--- src/rtl/decode_stage_hs.sv ---
// Decode stage: register file with writeback bypass, control/immediate decode,
// load-use stall counter and elastic valid/ready handshakes on both sides.
module decode_stage_hs #(
    parameter int              XLEN           = 32,
    parameter int              NUM_REGS       = 32,
    parameter int              LOAD_USE_STALL = 1,
    parameter logic [XLEN-1:0] RESET_PC       = {XLEN{1'b1}} << 2
) (
    input  logic            clk_i,
    input  logic            rst_i,
    input  logic            id_valid_i,
    output logic            id_ready_o,
    input  logic [31:0]     instr_i,
    input  logic [XLEN-1:0] pc_i,
    input  logic [XLEN-1:0] btb_pc_i,
    input  logic            bp_taken_i,
    input  logic            flush_i,
    input  logic            ex_is_load_i,
    input  logic [4:0]      ex_rd_i,
    input  logic            wb_we_i,
    input  logic [4:0]      wb_rd_i,
    input  logic [XLEN-1:0] wb_data_i,
    output logic            ex_valid_o,
    input  logic            ex_ready_i,
    output logic [XLEN-1:0] rs1_data_o,
    output logic [XLEN-1:0] rs2_data_o,
    output logic [XLEN-1:0] imm_o,
    output logic [XLEN-1:0] pc_o,
    output logic [XLEN-1:0] btb_pc_o,
    output logic            bp_taken_o,
    output logic [14:0]     labels_o,
    output logic [16:0]     ctrl_o,
    output logic            stall_o
);

    localparam int CW = (LOAD_USE_STALL > 1) ? $clog2(LOAD_USE_STALL) : 1;
    localparam logic [5:0] NR = 6'(NUM_REGS);

    typedef enum logic [3:0] {
        ALU_ADD, ALU_SUB, ALU_SLL, ALU_SLT, ALU_SLTU,
        ALU_XOR, ALU_SRL, ALU_SRA, ALU_OR, ALU_AND, ALU_PASSB
    } alu_op_e;

    logic [6:0] opcode;
    logic [4:0] rd, rs1, rs2;
    logic [2:0] f3;
    logic       f7b5;

    assign opcode = instr_i[6:0];
    assign rd     = instr_i[11:7];
    assign f3     = instr_i[14:12];
    assign rs1    = instr_i[19:15];
    assign rs2    = instr_i[24:20];
    assign f7b5   = instr_i[30];

    logic op_lui, op_auipc, op_jal, op_jalr, op_br, op_ld, op_st, op_imm, op_reg;

    assign op_lui   = opcode == 7'b0110111;
    assign op_auipc = opcode == 7'b0010111;
    assign op_jal   = opcode == 7'b1101111;
    assign op_jalr  = opcode == 7'b1100111;
    assign op_br    = opcode == 7'b1100011;
    assign op_ld    = opcode == 7'b0000011;
    assign op_st    = opcode == 7'b0100011;
    assign op_imm   = opcode == 7'b0010011;
    assign op_reg   = opcode == 7'b0110011;

    logic       reg_we, rs1_pc, rs2_imm, uncond;
    logic [1:0] wb_sel;
    alu_op_e    alu_op, alu_fn;

    always_comb begin
        alu_fn = ALU_ADD;
        case (f3)
            3'b000: if (op_reg && f7b5) alu_fn = ALU_SUB;
            3'b001: alu_fn = ALU_SLL;
            3'b010: alu_fn = ALU_SLT;
            3'b011: alu_fn = ALU_SLTU;
            3'b100: alu_fn = ALU_XOR;
            3'b101: alu_fn = f7b5 ? ALU_SRA : ALU_SRL;
            3'b110: alu_fn = ALU_OR;
            default: alu_fn = ALU_AND;
        endcase
    end

    // wb_sel: 0 = alu, 1 = memory, 2 = pc+4
    always_comb begin
        reg_we  = 1'b0;
        rs1_pc  = 1'b0;
        rs2_imm = 1'b0;
        uncond  = 1'b0;
        wb_sel  = 2'd0;
        alu_op  = ALU_ADD;
        unique case (1'b1)
            op_lui:   begin reg_we = 1'b1; rs2_imm = 1'b1; alu_op = ALU_PASSB; end
            op_auipc: begin reg_we = 1'b1; rs1_pc = 1'b1; rs2_imm = 1'b1; end
            op_jal:   begin
                reg_we = 1'b1; rs1_pc = 1'b1; rs2_imm = 1'b1;
                uncond = 1'b1; wb_sel = 2'd2;
            end
            op_jalr:  begin
                reg_we = 1'b1; rs2_imm = 1'b1;
                uncond = 1'b1; wb_sel = 2'd2;
            end
            op_br:    alu_op = ALU_SUB;
            op_ld:    begin reg_we = 1'b1; rs2_imm = 1'b1; wb_sel = 2'd1; end
            op_st:    rs2_imm = 1'b1;
            op_imm:   begin reg_we = 1'b1; rs2_imm = 1'b1; alu_op = alu_fn; end
            op_reg:   begin reg_we = 1'b1; alu_op = alu_fn; end
            default:  ;
        endcase
    end

    logic [31:0] imm32;

    always_comb begin
        imm32 = 32'd0;
        unique case (1'b1)
            op_lui | op_auipc: imm32 = {instr_i[31:12], 12'd0};
            op_jal:  imm32 = {{11{instr_i[31]}}, instr_i[31], instr_i[19:12],
                              instr_i[20], instr_i[30:21], 1'b0};
            op_br:   imm32 = {{19{instr_i[31]}}, instr_i[31], instr_i[7],
                              instr_i[30:25], instr_i[11:8], 1'b0};
            op_st:   imm32 = {{20{instr_i[31]}}, instr_i[31:25], instr_i[11:7]};
            op_jalr | op_ld | op_imm:
                     imm32 = {{20{instr_i[31]}}, instr_i[31:20]};
            default: imm32 = 32'd0;
        endcase
    end

    // Registers at or above NUM_REGS are never written and stay zero.
    logic [XLEN-1:0] regs [32];
    logic            wb_ok;

    assign wb_ok = wb_we_i && wb_rd_i != 5'd0 && {1'b0, wb_rd_i} < NR;

    always_ff @(posedge clk_i or posedge rst_i) begin
        if (rst_i) begin
            for (int i = 0; i < 32; i++) regs[i] <= '0;
        end else if (wb_ok) begin
            regs[wb_rd_i] <= wb_data_i;
        end
    end

    logic [XLEN-1:0] rs1_val, rs2_val;

    assign rs1_val = (rs1 == 5'd0 || {1'b0, rs1} >= NR) ? '0 :
                     (wb_we_i && wb_rd_i == rs1) ? wb_data_i : regs[rs1];
    assign rs2_val = (rs2 == 5'd0 || {1'b0, rs2} >= NR) ? '0 :
                     (wb_we_i && wb_rd_i == rs2) ? wb_data_i : regs[rs2];

    logic          hit, store_exc, ld_st_fwd, cnt_zero, slot_free;
    logic [CW-1:0] cnt;

    assign hit = id_valid_i && ex_is_load_i && ex_rd_i != 5'd0 &&
                 (rs1 == ex_rd_i || rs2 == ex_rd_i);
    // Store data can be forwarded late from the load; only the address stalls.
    assign store_exc = op_st && rs2 == ex_rd_i && rs1 != ex_rd_i;
    assign ld_st_fwd = hit && store_exc;
    assign cnt_zero  = cnt == '0;
    assign stall_o   = !flush_i &&
                       ((hit && !store_exc && cnt_zero) || !cnt_zero);
    assign slot_free  = !ex_valid_o || ex_ready_i;
    assign id_ready_o = (slot_free && !stall_o) || flush_i;

    always_ff @(posedge clk_i or posedge rst_i) begin
        if (rst_i) begin
            cnt <= '0;
        end else if (flush_i) begin
            cnt <= '0;
        end else if (hit && !store_exc && cnt_zero) begin
            cnt <= CW'(LOAD_USE_STALL - 1);
        end else if (!cnt_zero) begin
            cnt <= cnt - CW'(1);
        end
    end

    always_ff @(posedge clk_i or posedge rst_i) begin
        if (rst_i) begin
            ex_valid_o <= 1'b0;
            rs1_data_o <= '0;
            rs2_data_o <= '0;
            imm_o      <= '0;
            pc_o       <= RESET_PC;
            btb_pc_o   <= '0;
            bp_taken_o <= 1'b0;
            labels_o   <= '0;
            ctrl_o     <= '0;
        end else if (flush_i) begin
            ex_valid_o <= 1'b0;
        end else if (slot_free) begin
            if (stall_o) begin
                ex_valid_o <= 1'b0;
            end else if (id_valid_i) begin
                ex_valid_o <= 1'b1;
                rs1_data_o <= rs1_val;
                rs2_data_o <= rs2_val;
                imm_o      <= XLEN'($signed(imm32));
                pc_o       <= pc_i;
                btb_pc_o   <= btb_pc_i;
                bp_taken_o <= bp_taken_i;
                labels_o   <= {rd, rs1, rs2};
                ctrl_o     <= {reg_we, rs1_pc, rs2_imm, op_br, op_st, op_ld,
                               uncond, wb_sel, alu_op, f3, ld_st_fwd};
            end else begin
                ex_valid_o <= 1'b0;
            end
        end
    end

endmodule
--- config.mk ---
export PLATFORM = asap7
export DESIGN_NAME = decode_stage_hs
export DESIGN_NICKNAME = d
export VERILOG_FILES = /design/src/rtl/decode_stage_hs.sv
export SDC_FILE = /design/constraint.sdc
export NUM_CORES = 2
export LEC_CHECK = 0
export BUFFER_PORTS_ARGS = -buffer_cell BUFx4_ASAP7_75t_R
export CAP_MARGIN = 15
export CORE_AREA = 2 2 51.7 51.9
export CORNER = TC
export CTS_BUF_LIST = BUFx8_ASAP7_75t_R
export CTS_CLUSTER_SIZE = 8
export DETAILED_ROUTE_END_ITERATION = 7
export DIE_AREA = 0 0 53.7 53.9
export GPL_TIMING_DRIVEN = 0
export HOLD_SLACK_MARGIN = 2.0
export PLACE_DENSITY = 0.71
export SLEW_MARGIN = 20
export SYNTH_ARGS = -nofsm -noshare
export SYNTH_HDL_FRONTEND = slang
export SYNTH_SLANG_ARGS = --single-unit
--- constraint.sdc ---
# times in ps, capacitances in fF
create_clock -name clk_i -period 7890 [get_ports clk_i]
set_input_delay 789 -clock clk_i [delete_from_list [all_inputs] [get_ports clk_i]]
set_output_delay 789 -clock clk_i [all_outputs]
set_load 10 [all_outputs]
== After elaboration in Yosys (flattened, before gate mapping) ==
Index checks and enable logic that the tools add are counted.

* Register bits: 1219
* Latch bits: 0
* RAM bits: 0
* ROM bits: 0
* Bits of input ports: 146
* Output and inout port bits: 196
* Word-level logic and storage cells: 141
* Memories: 0

* Add/sub/neg operators: 1
* Multiply operators: 0
* Div/mod/pow operators: 0
* $lt $le $gt $ge: 4
* Eq/ne operators: 20
* Shift-type cells: 0
* Muxes and demuxes: 30
* Bitwise gates (word level): 9
* Reduce and logical (&&, ||, !) cells: 35

{| class="wikitable"
|+ Operators with widths
! operator !! number
|-
| 1024-bit bitwise mux || 1
|-
| 32-bit binary-select mux with 5-bit select || 2
|-
| 32-bit two-way mux || 9
|-
| 32-bit demux with 5-bit select || 1
|-
| 32-bit case mux with 5 select lines || 1
|-
| 4-bit case mux with 7 select lines || 1
|-
| 7-bit by 6-bit == test with 1-bit output (second input constant) || 3
|-
| 7-bit == test (second input constant) || 3
|-
| 5-bit == test || 4
|-
| 6-bit >= comparator (second input constant) || 3
|-
| 5-bit NOT with 6-bit output || 3
|-
| 1-bit logical AND || 15
|-
| 7-bit by 5-bit == test with 1-bit output (second input constant) || 2
|-
| 7-bit OR reduction || 2
|-
| 1-bit two-way mux || 13
|-
| 4-bit case mux with 3 select lines || 1
|-
| 5-bit zero test || 2
|-
| 5-bit nonzero test || 2
|-
| 3-bit == test (second input constant) || 3
|-
| 7-bit by 2-bit == test with 1-bit output (second input constant) || 1
|-
| 3-bit by 2-bit == test with 1-bit output (second input constant) || 2
|-
| 6-bit by 1-bit less-than comparator with 1-bit output (second input constant) || 1
|-
| 2-bit OR reduction || 3
|-
| 5-bit inequality test || 1
|-
| 10 further kinds || 20
|}

== Longest topological paths before layout ==
* Depth after elaboration: 11
* Gate-level depth with buffers: 11
* Depth with buffers taken out: 7

== Least setup slack after synthesis ==
Ideal clock, no wire load.

* Path type: input -> output
* Start point: input instr_i[20]
* End point: output stall_o
* Data arrival time: 1035.9 ps
* Required time: 7101.0 ps
* Setup slack: 6065.1 ps
* Cell stages on the path: 8
* Path buffers: 3
* Cells stage by stage: BUFx6f > XNOR2x2 > AND5x1 > OA21x2 > OAI21x1 > BUFx2 > BUFx2 > INVx1

* Longest elaborated chain between the ends: 8
* Elaborated cells between the ends (all ways): 10
* Classes of those cells: 1 x eq/ne; 9 x reduce/logical

{| class="wikitable"
|+ Ends and longest elaborated chain
! item !! RTL line !! source
|-
| start, declared || 13 || <nowiki>input logic [31:0] instr_i,</nowiki>
|-
| 5-bit == test (*) || 156, 158 ||
|-
| 1-bit logical AND (2 in series) || 158 || <nowiki>assign store_exc = op_st && rs2 == ex_rd_i && rs1 != ex_rd_i;</nowiki>
|-
| 1-bit zero test || 162 || <nowiki>((hit && !store_exc && cnt_zero) || !cnt_zero);</nowiki>
|-
| 1-bit logical AND (*) (2 in series) || 162 ||
|-
| 1-bit logical OR (*) || 162 ||
|-
| 1-bit logical AND (*) || 161 || <nowiki>assign stall_o = !flush_i &&</nowiki>
|-
| end, declared || 33 || <nowiki>output logic stall_o</nowiki>
|}

Mark *: on every way between the ends. The rest lies on a longest branch, timed or not.

== Worst setup path in the final report ==
* Start point: input instr_i[18]
* End point: output id_ready_o

* Longest elaborated chain between the ends: 10
* Elaborated cells between the ends (all ways): 13
* Classes of those cells: 2 x eq/ne; 11 x reduce/logical

{| class="wikitable"
|+ Ends and longest elaborated chain
! item !! RTL line !! source
|-
| 5-bit == test or 5-bit inequality test (tied branches) || 156, 158 ||
|-
| 1-bit logical OR or 1-bit logical AND (tied branches) || 156, 158 ||
|-
| 1-bit logical AND or 1-bit zero test (tied branches) || 155, 162 ||
|-
| 1-bit logical AND (*) (2 in series) || 162 ||
|-
| 1-bit logical OR (*) || 162 ||
|-
| 1-bit logical AND (*) || 161 ||
|-
| 1-bit zero test (*) || 164 || <nowiki>assign id_ready_o = (slot_free && !stall_o) || flush_i;</nowiki>
|-
| 1-bit logical AND (*) || 164 ||
|-
| 1-bit logical OR (*) || 164 ||
|-
| end, declared || 12 || <nowiki>output logic id_ready_o,</nowiki>
|}

Marks and branches as above.

==> metrics.cfg <==
[finish]
seq_area_um2 = 449
fillers = 12500
syn2layout_area_growth_pct = 13.8
finalNonFillerCells = 10200
antenna_cells = 0
multi_input_area_um2 = 516
drive_gt1_share_pct = 36.9
utilization_pct = 48.8
fin_nets = 9815

[timing]
min_period_ps = 1944
slew_headroom_pct = 34.5
fin_crit_sh_pct = 24.6
clock.fmax_ghz = 0.514
setup_tns_ps = 0
setup_viol = 0
slew_violations = 0
finalHoldViolations = 0
rsz0062_at_grt = false
tightest_slew_ps = 210
finalClockSkew_ps = 16.2

[critical_path]
reg2reg_from = regs[198]$_DFFE_PP0P_
critical_path_arrival_ps = 1155
crit_chain = BUFx2 > XOR2x2 > OR3x1 > NOR3x1 > OAI21x1 > BUFx2 > BUFx2 > AND2x2 > BUFx4
required_ps = 7101
endpoint_kind = output pin
crit_fanout = 10
critical_path.startpoint = instr_i[18]
crit_path_top_delay_cell = BUFx2
cp_common_cell = BUFx2
crit_type = in -> out
slowest_delay_ps = 52
startpoint_type = input port

[power]
total_leakage_power_nw = 864
power.density_nw_per_um2 = 521
peakVddDrop_uv = 204

[global_route]
track_usage_pct = 24.8
busiest_layer = M2
grt-ovfl-total = 0
grtUsagem4_pct = 22.3
grt_pass1_vias = 84900
grt_pass1_wl_mm = 77.9
use_m2_pct = 39.4
m3_usage_pct = 39.4
grt_max_degree = 51

[yosys]
yosysWarnings = 1
postSynth.asyncResetShare_pct = 100
synth_area_leaders = DFFASRHQNx1, OA21x2, NAND2x1
syn_avg_cell_area_um2 = 0.133
synth_top_area_share_pct = 42.5
yosysUniqueCellTypes = 41
yosysMostFrequentCell = OA21x2
synth_top_cell_by_area = DFFASRHQNx1
netlist_area_um2 = 1060
ys_top_cells_by_count = OA21x2, NAND2x1, DFFASRHQNx1, AO21x1, INVx1
yosysSeqAreaShare_pct = 42.5
ys_ff_latch = 1184
synthCells = 7955
synth_top_flop_cell = DFFASRHQNx1

[placement]
place.gp.congestion = 0.910
portBuffers = 332
dp_hpwl_mm = 46.2
post-place-cells = 9960

[cts]
clockBufferDepth = 3
postCtsSetupRepairBufs = 0
cts_made_buffers = 168
cts_root_buf = BUFx8
cts_hold_buf = 0
insertion_delay_ps = 132
cts_tree = done
h-tree-depth = 4
cts.sinks = 1184
clkTransAtPathRegs_ps = 13
cts_resized = 0

[floorplan]
die_height_um = 53.9
fp.dieW_um = 53.7
io_pins = 342
core_region_area_um2 = 2470
die-area_um2 = 2890
fp-row-count = 184
start_util_pct = 42.9

[route]
via_count = 112000
avgRoutedWirePerCell_um = 6.24
routed_wl_mm = 63.4
ant_nets = 0
first_iter_violations = 5856
wl_m3_mm = 23.2
wl_m4_mm = 14.9
drt_first_pass_iters = 8
wirelength_m2_mm = 12.4
drcViolationCount = 0
vias_per_cell = 11.0

[hold_path]
hold_path.class = reg -> reg
hold_start = imm_o[13]$_DFFE_PP0P_

[job]
drv_cap = 0

[run_status]
status = finished clean

-- cell families (layout without fill, tap and decap cells) --
| kind of cell | after synthesis | count (layout) | share of synthesized area, % |
|---|---|---|---|
| AND/OR/NAND/NOR | 2025 | 2025 | 17.0 |
| flip-flops | 1184 | 1184 | 42.5 |
| other | 1 | 1184 | 0.00414 |
| AO/OA/AOI/OAI | 3196 | 3196 | 31.5 |
| buffers and inverters | 1532 | 2091 | 8.73 |
| XOR/XNOR | 17 | 17 | 0.258 |
-- metal layers --
layer | up-vias | share of wire (%)
M7 | - | 1.2
M2 | 55200 | 19
M4 | 6383 | 24
M6 | 504 | 5.4
M1 | 29500 | -
M3 | 17800 | 37
M5 | 2427 | 14
-- layout by cell type, fill, tap and decap left out, types with 11 or more instances in the layout --
| cell | netlist | final |
|---|---|---|
| OA222x2 | 11 | 11 |
| AOI221x1 | 16 | 16 |
| BUFx4 | 0 | 332 |
| BUFx2 | 718 | 718 |
| OAI21x1 | 35 | 35 |
| BUFx24 | 0 | 24 |
| OA211x2 | 622 | 622 |
| DFFASRHQNx1 | 1184 | 1184 |
| AND4x1 | 31 | 31 |
| BUFx8 | 0 | 174 |
| AO32x1 | 84 | 84 |
| OA33x2 | 11 | 11 |
| TIEHIx1 | 1 | 1184 |
| INVx1 | 734 | 743 |
| BUFx3 | 60 | 60 |
| AND2x2 | 283 | 283 |
| AO21x1 | 1016 | 1016 |
| NOR2x1 | 126 | 126 |
| NAND2x1 | 1195 | 1195 |
| AO22x1 | 22 | 22 |
| AO221x1 | 77 | 77 |
| OR4x1 | 55 | 55 |
| OR5x1 | 27 | 27 |
| AOI21x1 | 28 | 28 |
| OR2x2 | 74 | 74 |
| AND3x1 | 68 | 68 |
| OA21x2 | 1197 | 1197 |
| AOI22x1 | 49 | 49 |
| OR3x1 | 155 | 155 |
-- sequential cells by signal, indices dropped and copies added (netlist names) --
signal / cells
bp_taken_o: 1
btb_pc_o: 32
ctrl_o: 15
ex_valid_o: 1
imm_o: 32
labels_o: 15
pc_o: 32
regs: 992
rs1_data_o: 32
rs2_data_o: 32
-- critical path, delay by kind of cell --
family / cells / cell delay (ps)
AOI/OAI and AO/OA: 1 / 38
xor gates and xnor gates: 1 / 45
buffers and inverters: 4 / 165
and+or+nand+nor: 3 / 96
-- through the flow --
step	instance area (um2)	setup WS [ps]	total power [W]	hold slack (ps)
2_1_floorplan	1110	2569	0.000420	54.8
3_3_place_gp	1160	1394	0.000481	57.5
3_5_place_dp	1170	5945	0.000469	58.1
4_1_cts	1200	5945	0.000608	57.9
5_1_grt	1200	5940	0.000626	59.8
6_report	1200	5946	0.000626	58.1
-- report_power, final --
part | switching (W) | total (W) | internal, W
combinational | 0.000129 | 0.000235 | 0.000105
sequential | 0.0000353 | 0.000245 | 0.000209
clock | 0.0000705 | 0.000146 | 0.0000757
-- cell type report --
cell class	instances	area share, %
buffer	794	4.99
clock buffer	174	2.53
clock inverter	24	0.307
inverter	738	2.69
multi-input combinational	5238	42.9
sequential	1184	37.3
tap	461	1.12
tie	1184	4.31
timing repair buffer	361	3.83
-- path summary, 6_finish.rpt --
path	endpoint	slack, ps	depth (start not counted)
hold / removal	imm_o[13]$_DFFE_PP0P_	58	1
min in group asynchronous	btb_pc_o[13]$_DFFE_PP0P_	681	2
hold reg to reg	imm_o[13]$_DFFE_PP0P_	58	1
max in group asynchronous	regs[341]$_DFFE_PP0P_	6762	9
setup / recovery	id_ready_o	5946	9
setup reg to reg	rs1_data_o[6]$_DFFE_PP0P_	7513	6
Power figures use the tool's default switching activity.
